### src/rtl/dmem_lsu_if.sv
// dmem_lsu_if: data-port bundle between the RV32I core and dmem_lsu.
//   master (core): drives addr, wdata, size, wen, ren;
//                  receives rdata, misalign, halt, exit_code.
//   slave  (dmem): the mirror image.
interface dmem_lsu_if #(
  parameter int XLEN = 32
) ();
  logic [XLEN-1:0] addr;
  logic [XLEN-1:0] wdata;
  logic [1:0]      size;
  logic            wen;
  logic            ren;
  logic [XLEN-1:0] rdata;
  logic            misalign;
  logic            halt;
  logic [XLEN-1:0] exit_code;

  modport master (output addr, wdata, size, wen, ren,
                  input  rdata, misalign, halt, exit_code);
  modport slave  (input  addr, wdata, size, wen, ren,
                  output rdata, misalign, halt, exit_code);
endinterface

### src/rtl/dmem_lsu.sv
// dmem_lsu: byte-addressed data RAM plus load/store unit for the single-cycle
// RV32I core. Loads return combinationally in the request cycle; stores land
// on the rising edge. RAM addressing wraps modulo DEPTH*4 bytes.
//
// Ports:
//   clk    - clock, all state updates on the rising edge
//   reset  - synchronous, active-low; clears RAM, counter, halt, exit_code
//   bus    - dmem_lsu_if.slave: addr/wdata/size/wen/ren in,
//            rdata/misalign/halt/exit_code out
//
// Optional feature macro DMEM_MMIO_EN: adds a 256-byte MMIO window at
// MMIO_BASE with a free-running 64-bit cycle counter (0x00 lo, 0x04 hi),
// a sticky HALT register (0x08) and EXIT readback (0x0C). Without the macro
// the window addresses are ordinary wrapped RAM and halt/exit_code are 0.
module dmem_lsu #(
  parameter int              XLEN      = 32,
  parameter int              DEPTH     = 32,
  parameter logic [XLEN-1:0] MMIO_BASE = 32'hFFFF_FF00
) (
  input  logic       clk,
  input  logic       reset,
  dmem_lsu_if.slave  bus
);
  localparam int AW = $clog2(DEPTH);
  localparam int NB = XLEN / 8;

  logic [XLEN-1:0] mem [DEPTH];

  logic [AW-1:0]   widx;
  logic [1:0]      boff;
  logic            req;
  logic            ram_bad;
  logic [NB-1:0]   be;
  logic [XLEN-1:0] wsh;
  logic [XLEN-1:0] rsh;
  logic [XLEN-1:0] ram_rd;
  logic            store_ok;

  // MMIO-side signals; tied off when the window is compiled out.
  logic            in_mmio;
  logic            mmio_bad;
  logic [XLEN-1:0] mmio_rd;
  logic            halt_q;
  logic [XLEN-1:0] exit_q;

  assign widx = bus.addr[AW+1:2];
  assign boff = bus.addr[1:0];
  assign req  = bus.wen | bus.ren;

  always_comb begin
    ram_bad = 1'b0;
    be      = '1;
    unique case (bus.size)
      2'b00: be = NB'(1) << boff;
      2'b01: begin
        ram_bad = boff[0];
        be      = NB'(3) << boff;
      end
      2'b10: ram_bad = (boff != 2'b00);
      default: ram_bad = 1'b1;
    endcase
  end

  // Lane steering: store data moves up into its byte lanes, load data moves
  // down to bit 0 and is zero-masked to the access width.
  assign wsh = bus.wdata << {boff, 3'b000};
  assign rsh = mem[widx] >> {boff, 3'b000};

  always_comb begin
    case (bus.size)
      2'b00:   ram_rd = XLEN'(rsh[7:0]);
      2'b01:   ram_rd = XLEN'(rsh[15:0]);
      default: ram_rd = rsh;
    endcase
  end

  assign bus.misalign  = req & (in_mmio ? mmio_bad : ram_bad);
  assign bus.rdata     = (bus.ren & ~bus.misalign) ? (in_mmio ? mmio_rd : ram_rd) : '0;
  assign bus.halt      = halt_q;
  assign bus.exit_code = exit_q;
  assign store_ok      = bus.wen & ~bus.misalign & ~halt_q;

  // Reset clears every word and wins over a concurrent store.
  always_ff @(posedge clk) begin
    if (!reset) begin
      for (int i = 0; i < DEPTH; i++) mem[i] <= '0;
    end else if (store_ok && !in_mmio) begin
      for (int b = 0; b < NB; b++)
        if (be[b]) mem[widx][8*b +: 8] <= wsh[8*b +: 8];
    end
  end

`ifdef DMEM_MMIO_EN
  logic [63:0] cycle;
  logic        halt_wr;

  assign in_mmio  = (bus.addr[XLEN-1:8] == MMIO_BASE[XLEN-1:8]);
  assign mmio_bad = (bus.size != 2'b10) || (boff != 2'b00);
  assign halt_wr  = store_ok & in_mmio & (bus.addr[7:0] == 8'h08);

  always_comb begin
    case (bus.addr[7:0])
      8'h00:   mmio_rd = XLEN'(cycle[31:0]);
      8'h04:   mmio_rd = XLEN'(cycle[63:32]);
      8'h08:   mmio_rd = XLEN'(halt_q);
      8'h0C:   mmio_rd = exit_q;
      default: mmio_rd = '0;
    endcase
  end

  // The counter also holds on the HALT-write edge, so the value read in the
  // HALT cycle is the value it stays frozen at.
  always_ff @(posedge clk) begin
    if (!reset) begin
      cycle  <= '0;
      halt_q <= 1'b0;
      exit_q <= '0;
    end else begin
      if (halt_wr) begin
        halt_q <= 1'b1;
        exit_q <= bus.wdata;
      end
      if (!halt_q && !halt_wr) cycle <= cycle + 64'd1;
    end
  end
`else
  logic unused_cfg;

  assign in_mmio    = 1'b0;
  assign mmio_bad   = 1'b0;
  assign mmio_rd    = '0;
  assign halt_q     = 1'b0;
  assign exit_q     = '0;
  // Upper address bits and the window base have no meaning in this build.
  assign unused_cfg = ^{MMIO_BASE, bus.addr};
`endif
endmodule

### src/flat_wrapper.sv
// flat-port wrapper written by rule: the top's interface ports become plain ports
module dmem_lsu_flat 
#(
  parameter int              XLEN      = 32,
  parameter int              DEPTH     = 32,
  parameter logic [XLEN-1:0] MMIO_BASE = 32'hFFFF_FF00
)
  (clk, reset, bus_addr, bus_wdata, bus_size, bus_wen, bus_ren, bus_rdata, bus_misalign, bus_halt, bus_exit_code);
  dmem_lsu_if #(.XLEN(XLEN)) bus_i ();
  input  logic clk;
  input  logic reset;
  input wire logic [$bits(bus_i.addr)-1:0] bus_addr;
  input wire logic [$bits(bus_i.wdata)-1:0] bus_wdata;
  input wire logic [$bits(bus_i.size)-1:0] bus_size;
  input wire logic [$bits(bus_i.wen)-1:0] bus_wen;
  input wire logic [$bits(bus_i.ren)-1:0] bus_ren;
  output wire logic [$bits(bus_i.rdata)-1:0] bus_rdata;
  output wire logic [$bits(bus_i.misalign)-1:0] bus_misalign;
  output wire logic [$bits(bus_i.halt)-1:0] bus_halt;
  output wire logic [$bits(bus_i.exit_code)-1:0] bus_exit_code;
  assign bus_i.addr = bus_addr;
  assign bus_i.wdata = bus_wdata;
  assign bus_i.size = bus_size;
  assign bus_i.wen = bus_wen;
  assign bus_i.ren = bus_ren;
  assign bus_rdata = bus_i.rdata;
  assign bus_misalign = bus_i.misalign;
  assign bus_halt = bus_i.halt;
  assign bus_exit_code = bus_i.exit_code;
  dmem_lsu #(.XLEN(XLEN), .DEPTH(DEPTH), .MMIO_BASE(MMIO_BASE)) u_core (.clk(clk), .reset(reset), .bus(bus_i));
endmodule
### config.mk
export PLATFORM = asap7
export DESIGN_NAME = dmem_lsu_flat
export DESIGN_NICKNAME = d
export VERILOG_FILES = /design/src/rtl/dmem_lsu_if.sv /design/src/rtl/dmem_lsu.sv /design/src/flat_wrapper.sv
export SDC_FILE = /design/constraint.sdc
export NUM_CORES = 1
export LEC_CHECK = 0
export ABC_AREA = 1
export BUFFER_PORTS_ARGS = -buffer_cell BUFx4_ASAP7_75t_R
export CORE_UTILIZATION = 36
export CORNER = BC
export DETAILED_ROUTE_END_ITERATION = 6
export GPL_TIMING_DRIVEN = 0
export PLACE_DENSITY = 0.57
export SETUP_SLACK_MARGIN = 10.0
export SLEW_MARGIN = 20
export SYNTH_ARGS = -nofsm -noshare
export SYNTH_HDL_FRONTEND = slang
export SYNTH_SLANG_ARGS = --single-unit
### constraint.sdc
# times in ps, capacitances in fF
create_clock -name clk -period 340 [get_ports clk]
set_clock_uncertainty 15 [all_clocks]
set_input_delay 68 -clock clk [delete_from_list [all_inputs] [get_ports clk]]
set_output_delay 68 -clock clk [all_outputs]
set_load 1 [all_outputs]
==> After elaboration in Yosys (flattened, before gate mapping) <==
Memories as Yosys holds them, arrays and structs flattened.
Cells that the tools add are included.
{ "classes": {"eq_ne": 2, "shift": 4, "n_mux": 24, "bitwise_logic": 5, "reduce_logical": 3} }
{ "ops": {"columns": ["operator", "count"], "rows": [
  ["32-bit two-way mux", 2],
  ["32-bit one-hot mux with 2 select lines", 1],
  ["32-bit OR reduction", 1],
  ["32-bit by 5-bit << shifter with 32-bit output", 1],
  ["32-bit by 5-bit >> shifter with 32-bit output", 1],
  ["1-bit two-way mux", 17],
  ["4-bit one-hot mux with 2 select lines", 1],
  ["5-bit two-way mux", 1],
  ["4-bit two-way mux", 1],
  ["1-bit by 2-bit << shifter with 4-bit output, first input constant", 1],
  ["2-bit by 2-bit << shifter with 4-bit output, first input constant", 1],
  ["1-bit bitwise AND", 3],
  ["1-bit one-hot mux with 3 select lines", 1],
  ["2-bit by 1-bit == test with 1-bit output, second input constant", 1],
  ["2-bit == test, second input constant", 1],
  ["2-bit logical NOT", 1],
  ["2-bit nonzero test", 1],
  ["1-bit NOT", 1],
  ["1-bit bitwise OR", 1]
]} }
{ "word_totals": {"reg_bits": 0, "ramBits": 1024, "in_bits": 70, "out_inout_bits": 66, "elab_cells": 39, "memories": 1} }
{ "memory_table": {"columns": ["memory", "depth", "width", "rd", "rd_ports_with_merged_regs", "write_ports", "line_no", "text"], "rows": [
  ["u_core.mem", 32, 32, 1, 0, 32, "dmem_lsu.sv:27", "logic [XLEN-1:0] mem [DEPTH];"]
]} }

==> Depth between registers and ports, before layout <==
Gate-level depths: netlist (run 1).
{ "logic_depth": {"ltp_word": 10, "ltp_mapped": 13, "ltp_nobuf": 10} }

==> Worst setup path after synthesis (run 1) <==
No wires, ideal clock.
{ "synth_path": {"kind": "input to output", "start": "in bus_addr[2]", "end": "out bus_rdata[0]", "arrival_ps": 251.6, "required_ps": 257.0, "slack_ps": 5.4, "path_stages": 13, "path_buffers": 4, "path_cell_list": "BUFx4f INVx2 BUFx3 BUFx3 BUFx3 NAND2x1 AOI21x1 OAI21x1 NAND2x1 NOR2x1 NAND3x1 AOI21x1 NOR2x1"} }
{ "synth_between": {"elab_chain_len": 4} }
{ "synth_rtl": {"columns": ["element", "line_no", "text"], "rows": [
  ["start, declared", "flat_wrapper.sv:12", "input wire logic [$bits(bus_i.addr)-1:0] bus_addr;"],
  ["memory 32 x 32 bit", null, null],
  ["32-bit by 5-bit >> shifter with 32-bit output", "dmem_lsu.sv:67", "assign rsh = mem[widx] >> {boff, 3'b000};"],
  ["32-bit one-hot mux with 2 select lines", "dmem_lsu.sv:70", "case (bus.size)"],
  ["32-bit two-way mux", "dmem_lsu.sv:78", "assign bus.rdata = (bus.ren & ~bus.misalign) ? (in_mmio ? mmio_rd : ram_rd) : '0;"],
  ["end, declared", "flat_wrapper.sv:17", "output wire logic [$bits(bus_i.rdata)-1:0] bus_rdata;"]
]} }
Every way passes these cells.

==> Worst setup path after layout (run 1) <==
{ "layout_path": {"start": "in bus_addr[2]", "end": "out bus_rdata[7]"} }
The elaborated chain is that of the path after synthesis.

==> reports/results.txt, run 1 <==
0 antenna diodes ended up in the layout. The tools report the destination of the critical timing path as bus_rdata[7]. The flow ran to the end, but the final reports show violations. The area of the core was 2270 sq um.

The final antenna-violating net count was 0. The HPWL after detailed placement came out at 21000 microns. The share of the yosys chip area belonging to registers was 0.362. Setup repair after global routing could not meet its margin everywhere.

The clock buffer count from CTS is 56, and the average via count per standard cell is 8.87. The die covers 2490 sq um. The number of maximum-capacitance violations came out at 0. Summing every instance area after synthesis gives 824 sq um. CTS built an H-tree with a depth of 2. Entering global routing, the biggest net connects 25 pins.

The register with the most flip-flops in the layout has 1024 of them. The final critical-path share of the clock period came out at 1.22. The fraction of layout cells with a size suffix above 1 is 0.219. The tools report the Yosys warning count as 1. The relative max-transition margin was 0.651; the number of ports placed on the die boundary was 136.

A synthesized cell averages 0.140 sq um. The first global-routing pass estimated 37700 microns of wire. The top fanout value on the critical path works out to 7.

The critical path is of the input pin to primary output type. The die is 49.9 microns tall. The number of slew-limit violations in the final report was 0. The longest clock path from root to sink contains 3 buffers.

For the number of hold violations in the final report, the log shows 0. In this run, the number of DRC markers left after iteration 0 of detailed routing was 926. For this run the aggregate overflow at the end of global routing stands at 0. The worst path needs 416 ps of the cycle, external delays included.

Buffers placed on the I/O ports in this run total 73. The tools report the number of global-route vias before repair as 49171. Critical path launch point type: an input pin.

For this design, the sink count on the clock tree is 1024. In this run the critical register-to-register path is launched from u_core.mem[7][14]. The launch instance of the worst min-delay path is bus_wdata[15]. The final layout contains 6279 nets.

The signed area change from the synthesized netlist to the final layout came out at 10.9%. Total chip power: 10.4 mW. The synthesized netlist contains 34 unique library cells.

Reg2reg setup slack: 256 ps. The run gives 0.403 as the final core utilization. The largest registers in the layout are u_core.mem x1024. The tightest min-delay check is of the input pin to flop type. The worst setup path is captured at a primary output. The first TritonRoute pass finished after 6 iterations. The register with the most flip-flops is u_core.mem. Fill cells in the final layout number 10822.

For the worst setup path, the data required time is 257 ps. The clock insertion delay at the later pin of the skew report came out at 80 ps. The run gives -76.3 ps as the worst-case setup margin in the final layout. The worst register-to-register path ends at u_core.mem[7][14]. Dividing the detail-routed wire length by the instance count gives 4.25 microns. The post-CTS clock slew at the launch and capture registers of the worst setup and hold paths was 15 ps.

Derived from the worst setup path, the maximum achievable clock frequency is 2400 MHz. At the worst endpoint, the arrival time is 333 ps. The pin slew with the least headroom to its limit works out to 112 ps. TritonCTS built the clock tree. The checks that failed: negative setup slack.

Tracing the worst setup path back leads to its startpoint at bus_addr[2]. After detailed routing, the total wire length is 28400 microns. The number of instances on the worst hold path works out to 4. The tools report the count of vias placed by the detailed router as 59390. CTS placed an instance of BUFx16f at the clock tree root.

The logs give 572 nW for the leakage component of the power and 5907 for the post-synthesis instance total. Across the VDD grid, the largest voltage drop is 0.00742 V. For the initial core utilization, the log shows 0.363. The congestion estimate from routability-driven global placement came to 0.625. The logic depth of the worst register-to-register path is 1, and the post-synthesis sequential element count is 1024.

The total routing usage reported by global routing was 0.133; the post-detailed-route DRC marker count was 0. Setup violations remaining at the end of the flow were counted as 32. The chip width works out to 49.9 microns. In this run the core area contains 176 standard-cell rows. The total power per unit cell area was 11400 nW/um^2.
synth_stat cells (all sizes together):
master / instances / area share
INV: 500 / 0.027
NAND3: 672 / 0.13
OA22: 3 / 0.00053
NOR2: 274 / 0.030
NOR3: 11 / 0.0021
AOI21: 362 / 0.051
OA21: 2 / 0.00025
AO21: 104 / 0.011
AOI22: 55 / 0.0097
OR2: 218 / 0.023
NAND2: 617 / 0.073
AO221: 8 / 0.0014
AND2: 50 / 0.0053
OR3: 1 / 0.00011
BUF: 590 / 0.057
OAI21: 933 / 0.13
TIELO: 1 / 0.000053
DFFHQN: 1024 / 0.36
AND3: 19 / 0.0020
AO22: 6 / 0.00096
OAI22: 454 / 0.080
OA211: 1 / 0.00014
AOI221: 2 / 0.00050
layout by cell type, fill, tap and decap left out, types with 177 or more instances in the layout:
master    instances
DFFHQNx1       1024
OR2x2           218
BUFx2           346
AOI21x1         362
OAI21x1         933
NAND3x1         671
NAND2x1         486
BUFx3           177
OAI22x1         454
NOR2x1          238
INVx1           485
metrics by stage:
step	cells	cell area, sq um	setup TNS, ps	setup WS [ps]	hold slack [ps]
floorplan	5939	826	0	10.8	18.0
global route	6696	914	-1897	-74.9	11.2
finish	6696	914	-1828	-76.3	16.3
CTS	6653	908	-1433	-57.9	0.577
detailed placement	6453	847	-5395	-118	18.9
global placement	6453	847	-5422	-119	18.5
power by group:
group          switching [mW]  internal, mW  leakage [nW]
Combinational           0.924         0.329           370
Sequential            0.00707          4.55           169
Clock                    1.79          2.80          33.3
critical path, stage by stage:
cell and delay [ps]:
BUFx12f 10, INVx5 13, BUFx12f 16, BUFx12f 15, BUFx6f 18, BUFx12f 14, NOR2x2 8, OAI21x1 11
AOI21x1 11, NOR2x1 10, NAND2x1 8, NOR2x1 18, BUFx3 18, AOI21x1 9, NAND2x2 19, NOR2x2 14
BUFx6f 14
what timing repair did:
item                                    CTS  global route
resized for setup                       487            56
cloned                                    6             3
endpoints found under the setup margin   32            32
setup buffers                            83            42
hold endpoints to repair                 13             0
hold buffers                              8             0
pin swaps                                93            73
how the worst min path moves through the flow:
| stage | end |
|---|---|
| final | u_core.mem[24][23] |
| after global routing | u_core.mem[24][23] |
| after CTS | u_core.mem[24][23] |
| after detailed placement | u_core.mem[10][20] |
| after global placement | u_core.mem[22][20] |
| after floorplan | u_core.mem[24][23] |
routing by layer:
layer,wire (microns),up-vias,part of all wire,track usage
M4,2910,360,0.10,0.0347
M1,-,20416,-,-
M5,726,2,0.026,0.0237
M7,21,-,0.00074,0.000842
M6,0,2,0,0
M3,13500,3813,0.48,0.266
M2,11200,34797,0.40,0.321
kinds of logic (layout without fill, tap and decap cells):
| family | after synthesis | in the layout | share of synthesized area |
|---|---|---|---|
| AND/OR/NAND/NOR | 1862 | 1862 | 0.266 |
| flip-flops | 1024 | 1024 | 0.362 |
| other | 1 | 33 | 0.0000531 |
| AO/OA/AOI/OAI | 1930 | 1930 | 0.288 |
| buffers and inverters | 1090 | 1406 | 0.0839 |
area by class of cell:
type	instances	area (sq um)	share of cell area
Buffer	588	61.6	0.0674
Timing Repair Buffer	214	23.9	0.0261
Inverter	500	22.5	0.0246
Multi-Input combinational cell	3792	460	0.503
Sequential cell	1024	299	0.327
Tie cell	33	1.44	0.00158
Tap cell	441	12.9	0.0141
Clock buffer	89	31.5	0.0345
Clock inverter	15	1.82	0.00199
No activity file was read; power rests on OpenSTA's default activity.
==> run 2, diff against run 1 <==
--- a/config.mk
+++ b/config.mk
@@ -7,6 +7,7 @@
 export LEC_CHECK = 0
 export ABC_AREA = 1
 export BUFFER_PORTS_ARGS = -buffer_cell BUFx4_ASAP7_75t_R
+export CAP_MARGIN = 15
 export CORE_UTILIZATION = 36
 export CORNER = BC
 export DETAILED_ROUTE_END_ITERATION = 6
==> constraint.sdc (replaced) <==
# times in ps, capacitances in fF
create_clock -name clk -period 340 [get_ports clk]
set_clock_uncertainty 15 [all_clocks]
set_input_delay 17 -clock clk [delete_from_list [all_inputs] [get_ports clk]]
set_output_delay 17 -clock clk [all_outputs]
set_load 1 [all_outputs]
==> run 2 against run 1 <==
Net effect: the run now ends clean; sequential power hardly changed; count of clock-buffer cells in the layout is 4 lower; via count hardly changed; combinational power is 6% lower; design area is 1.5% lower; first-iteration DRC count is 3.6% lower; clock power hardly changed; non-clock buffer count is 56 higher; setup slack better by 87 ps; sequential share of layout area is 0.48 points higher; core utilization is 0.58 points lower; register-to-register slack worse by 9.7 ps; critical endpoint unchanged; largest cell class unchanged.
==> reports/results.txt, run 2 (synthesis results as in run 1) <==
The flow ran to the end, and the final reports show no timing, DRC or antenna violations. The floorplan step defined a die boundary enclosing 2490 sq um. For the finished layout, the period the worst path requires is 329 ps. Timing would allow up to 3040 MHz. The layout has 10834 filler cells. The number of I/O port buffers was 73. The number of ports placed on the die boundary came out at 136. The tools report the largest net degree at the start of global routing as 25. For the number of maximum-capacitance violations, the log shows 0. For the total global routing overflow, the log shows 0. The worst setup path is launched from an input pin.

Among all stages on the critical path, the largest delay is contributed by BUFx5. Among cell families on the critical path, the largest total delay comes from simple AND/OR/NAND/NOR gates. From synthesis to final layout, the design area changed by 9.32%. The post-detailed-route DRC marker count is 0.

The worst hold path belongs to the class input pin to flop. The placer's final routability congestion estimate is 0.628, and the pin slew with the least headroom to its limit is 115 ps. The register with the most flip-flops in the layout has 1024 of them. In the layout the commonest cells are DFFHQNx1 (1024), OAI21x1 (933), NAND3x1 (672), BUFx2 (545), NAND2x1 (508). The post-CTS clock slew at the launch and capture registers of the worst setup and hold paths is 16 ps, and the number of global-route vias before repair is 49432. Clock insertion delay at the later pin of the skew report: 79 ps. The run gives 846 sq um as the standard cell area after detailed placement. The cell sitting at the root of the clock tree is a BUFx16f. The average via count per standard cell came out at 8.80. After layout, the worst setup slack is 11.1 ps. The first TritonRoute pass finished after 7 iterations. The start-to-end type of the worst setup path was input pin to primary output. The longest clock path from root to sink contains 3 buffers.

The number of rows in the core area is 176. The run gives 6335 as the total number of nets in the final design. Data arrives at the worst endpoint at 297 ps. The fraction of layout cells with a size suffix above 1 is 0.219. The critical path goes through BUFx4 > NOR2x2 > AND2x2 > BUFx3 > BUFx5 > OAI21x1 > NAND2x1 > NOR2x1 > NAND3x1 > NAND2x1 > NOR2x1 > BUFx4.

For the number of diodes added for antenna fixing, the log shows 0. The nature of the critical path endpoint is a primary output. The vertical die dimension is 49.9 microns.

For this design, the sink count on the clock tree is 1024. Across the whole layout, storage elements account for 299 sq um. Final-report setup violation count: 0. The number of hold violations in the final report came out at 0. The run gives 0.132 as the total routing usage reported by global routing. The floorplan step defined a core boundary enclosing 2270 sq um. The average wire per cell in the routed design came out at 4.18 microns.

The total power per unit cell area is 11500 nW/um^2, and the M4 wire length is 3020 microns. The run gives 0.363 as the initial core utilization. Register with the most flip-flops: u_core.mem. The area used by multi-input combinational logic is 458 sq um, and the count of routing violations after the opening detailed-route iteration is 893. The count of vias placed by the detailed router was 59397; the global-route M3 utilization was 0.264. For the leakage component of the power, the log shows 554 nW. The logs give 0 for the final antenna-violating net count and 56 for the clock buffer count from CTS. The post-place setup slack was -13.5 ps. The global-route track usage on M4 is 0.0387.

The tools report the relative max-transition margin as 0.640. Setup repair after global routing could not meet its margin everywhere. Total number of H-tree levels: 2. The floorplan step set the die width to 49.9 microns.

The run gives 11000 microns as the post-route M2 wirelength. Detailed placement ended at an HPWL of 21000 microns. The first global-routing pass estimated 37600 microns of wire. The run gives 308 ps as the required time reported for the critical path endpoint. The library cell used most frequently in the layout, excluding fill and tap cells, is DFFHQNx1. The top fanout value on the critical path is 10, and the total wirelength of the detailed-routed design is 28200 microns. Number of slew-limit violations in the final report: 0. The routing usage on M2 is 0.316. The delay of the slowest cell on the worst path came out at 31 ps. TritonCTS built the clock tree. Together, buffers and inverters on the worst path number 4. The final critical-path share of the clock period is 0.967.

The tools report the final design instance area without fill as 901 sq um. In this run the most used layer during global routing was M2. In the final layout, the registers with the most flip-flops are u_core.mem x1024.

The maximum ir drop on the vdd rail is 0.00714 V. Detailed routing placed a total of 13500 microns of wire on M3.
[run 2: changes by cell type in the layout (fill, tap and decap cells not counted), sizes merged]
cell	before	now
INV	513	518
BUF	891	943
[run 2: power by group]
group	internal [mW]	total, mW	switching [mW]
combinational	0.275	1.18	0.907
sequential	4.55	4.55	0.00700
clock	2.79	4.59	1.80
total	7.61	10.3	2.71
[run 2: area by class of cell]
class	count	area share
tie cells	33	0.00160
repair buffers	268	0.0257
well taps	441	0.0143
flip-flops and latches	1024	0.331
plain buffers	590	0.0573
clock buffers	85	0.0346
inverters	500	0.0247
multi-input cells	3792	0.508
clock inverters	20	0.00244
[run 2: stage by stage]
step	std cells	hold slack (ps)	setup TNS [ps]	power, mW	util
after CTS	6710	0.200	0	10.3	0.393
after floorplan	5939	13.5	0	5.51	-
after detailed placement	6453	18.9	-141	5.79	0.373
after global placement	6453	18.6	-128	5.79	0.373
after global routing	6753	8.45	0	10.5	0.397
final	6753	15.7	0	10.3	0.397
[run 2: metal layers]
layer,up-vias,part of all wire
M7,-,0
M6,0,0.00014
M5,4,0.023
M4,321,0.11
M3,3797,0.48
M2,34745,0.39
M1,20530,-
[run 2: repair_timing]
item | CTS | global route
setup buffers | 11 | 41
gates cloned | 0 | 2
pin swaps | 14 | 41
hold buffers | 141 | 0
resized for setup | 50 | 138
setup endpoints to repair | 16 | 19
endpoints found under the hold margin | 427 | 0
[run 2: worst paths after layout]
check                     from  slack (ps)  depth (start not counted)                end
max reg2reg  u_core.mem[5][14]         247                          2  u_core.mem[5][14]
min reg2reg   u_core.mem[4][1]          19                          1   u_core.mem[4][1]
min                bus_addr[3]          16                          6  u_core.mem[8][17]
max                bus_addr[6]          11                         12       bus_rdata[7]
[run 2: tightest hold or removal path, delay by kind of cell]
kind            cells  cell delay, ps
compound gates      1              10
buf+inv             2              33
simple gates        3              58
==> run 3, diff against run 2 <==
--- a/config.mk
+++ b/config.mk
@@ -8,12 +8,13 @@
 export ABC_AREA = 1
 export BUFFER_PORTS_ARGS = -buffer_cell BUFx4_ASAP7_75t_R
 export CAP_MARGIN = 15
-export CORE_UTILIZATION = 36
+export CORE_UTILIZATION = 50
 export CORNER = BC
 export DETAILED_ROUTE_END_ITERATION = 6
 export GPL_TIMING_DRIVEN = 0
-export PLACE_DENSITY = 0.57
+export PLACE_DENSITY = 0.72
 export SETUP_SLACK_MARGIN = 10.0
+export SKIP_CTS_REPAIR_TIMING = 1
 export SLEW_MARGIN = 20
 export SYNTH_ARGS = -nofsm -noshare
 export SYNTH_HDL_FRONTEND = slang
==> run 3 against run 2 <==
Net effect: worst hold slack worse by 12 ps; die area is 27% lower; wire length is 9.0% lower; critical path type unchanged.
==> reports/results.txt, run 3 (synthesis results as in run 1) <==
The number of slew-limit violations in the final report was 0. The run gives 150 as the number of rows in the core area. The post-detailed-route DRC marker count was 0. Top fanout value on the critical path: 10.

The number of hold violations in the final report was 0; the chip width was 42.6 microns. After clock tree synthesis, the clock-pin slew on the worst setup and hold paths is 25 ps. Compared with the post-synthesis result, the final layout area differs by 6.52%.

The logs give 25700 microns for the total wirelength of the detailed-routed design and 9.28 mW for the total chip power. From bottom edge to top edge, the die measures 42.6 microns. At the placement stage, the worst setup path has a slack of -12.1 ps. Setup slack closes at 8.52 ps. Total routing usage reported by global routing: 0.165. The startpoint of the worst-slack reg-to-reg timing path is u_core.mem[7][18]. Setup total negative slack on the finished layout was measured at 0 ps.

The largest net degree at the start of global routing is 25. The count of routing violations after the opening detailed-route iteration was 1102. The tools report the critical path launch point type as an input pin.

The final-layout fill cell count came out at 8309. In the layout the commonest cells are DFFHQNx1 (1024), OAI21x1 (933), NAND3x1 (672), BUFx2 (572), NAND2x1 (517). The leakage component of the power was 531 nW. The tools report the total number of nets in the final design as 6267. TritonCTS built the clock tree. The final antenna-violating net count was 0. Setup repair after global routing could not meet its margin everywhere. For the initial core utilization, the log shows 0.502.

The pin slew with the least headroom to its limit came out at 110 ps. In this run the clock root is driven by a BUFx8. The tightest min-delay check is of the input pin to flop type. For the worst-skew pair, the clock arrives at the later sink with an insertion delay of 87 ps. The relative max-transition margin was 0.656. The number of instances on the worst hold path is 7.

At the worst endpoint, the required time is 308 ps. The worst setup path is captured at a primary output. The start point of the critical path was bus_addr[3].

The maximum clock insertion buffer count is 3. The largest registers in the layout are u_core.mem x1024. For the number of global-route vias before repair, the log shows 49205. Clock tree synthesis inserted a total of 54 buffers. The placer's final routability congestion estimate is 0.646. The total power per unit cell area was 10600 nW/um^2.

The most common cell after layout, fill and taps aside is DFFHQNx1. For this design the top-level I/O count stands at 136. After legalization and detailed placement, the total HPWL measured 19200 microns. The total global routing overflow is 0, and the count of vias placed by the detailed router is 59090. The run finished with clean final reports.

Using the TritonRoute via totals, the vias-per-cell ratio works out to 8.93. The worst-case IR drop observed on VDD is 0.00595 V. The final core utilization is 0.535, and the number of sinks on the clock net is 1024. The startpoint identified for the worst hold timing path is bus_addr[4]. The worst path needs 331 ps of the cycle, external delays included. Setup violations remaining at the end of the flow were counted as 0. The total number of H-tree levels was 2; the fraction of layout cells with a size suffix above 1 was 0.206. The tool flagged a number of max-cap violations equal to 0.

After detailed routing, the average wire length per cell comes to 3.88 microns. The flip-flop count of the largest register after layout came out at 1024. Maximum frequency from static timing analysis: 3020 MHz.

The first global-routing pass estimated 34800 microns of wire. Data on the critical path arrives at its endpoint at 299 ps. The critical path in this run is classified as input pin to primary output. The region available for standard cell placement spans 1640 sq um. The register with the most flip-flops was u_core.mem. 0 antenna diodes ended up in the layout. The die covers 1820 sq um.

In this run the tool buffered the top-level ports with 73 buffer cells. The logic depth of the worst register-to-register path came out at 2. The final critical-path share of the clock period is 0.975, and the number of iterations in the first detailed-routing pass is 4.
run 3: where the power goes:
| part | leakage (nW) | internal, mW | switching [mW] |
|---|---|---|---|
| clock network | 23.3 | 1.91 | 1.70 |
| logic | 339 | 0.237 | 0.875 |
| registers | 169 | 4.55 | 0.00708 |
run 3: path summary, 6_finish.rpt:
| kind | end | slack (ps) |
|---|---|---|
| worst min-delay path | u_core.mem[7][17] | 4 |
| worst min register to register | u_core.mem[0][23] | 19 |
| worst max-delay path | bus_rdata[2] | 9 |
| worst max register to register | u_core.mem[7][18] | 249 |
run 3: cell type report:
cell class | count | area (sq um) | share of cell area
inverters | 500 | 22.1 | 0.0252
clock buffers | 87 | 22.9 | 0.0261
repair buffers | 202 | 16.9 | 0.0192
multi-input cells | 3792 | 457 | 0.520
plain buffers | 590 | 47.5 | 0.0541
flip-flops and latches | 1024 | 299 | 0.340
well taps | 376 | 11.0 | 0.0125
clock inverters | 11 | 1.15 | 0.00131
tie cells | 33 | 1.44 | 0.00164
run 3: per-stage QoR:
stage,cell area [sq um],std cells,hold slack [ps]
after floorplan,826,5939,13.5
after global placement,844,6388,18.5
after detailed placement,844,6388,19.0
after CTS,868,6486,-57.4
after global routing,878,6615,0.216
final,878,6615,3.58
run 3: critical path: stages:
cell	delay [ps]
BUFx3	21
INVx2	13
NAND2x1	35
BUFx3	40
BUFx3	34
OAI22x1	14
OAI21x1	13
NAND2x1	13
NOR2x1	13
NAND3x1	13
NAND2x1	21
NOR2x1	12
BUFx4	20
run 3: per-layer routing:
| layer | track usage | wire, microns | vias to the layer above |
|---|---|---|---|
| M7 | 0.00134 | 24 | - |
| M6 | 0.00397 | 72 | 4 |
| M2 | 0.374 | 8850 | 33594 |
| M5 | 0.0318 | 751 | 26 |
| M1 | - | - | 20389 |
| M4 | 0.0613 | 3710 | 426 |
| M3 | 0.333 | 12300 | 4651 |
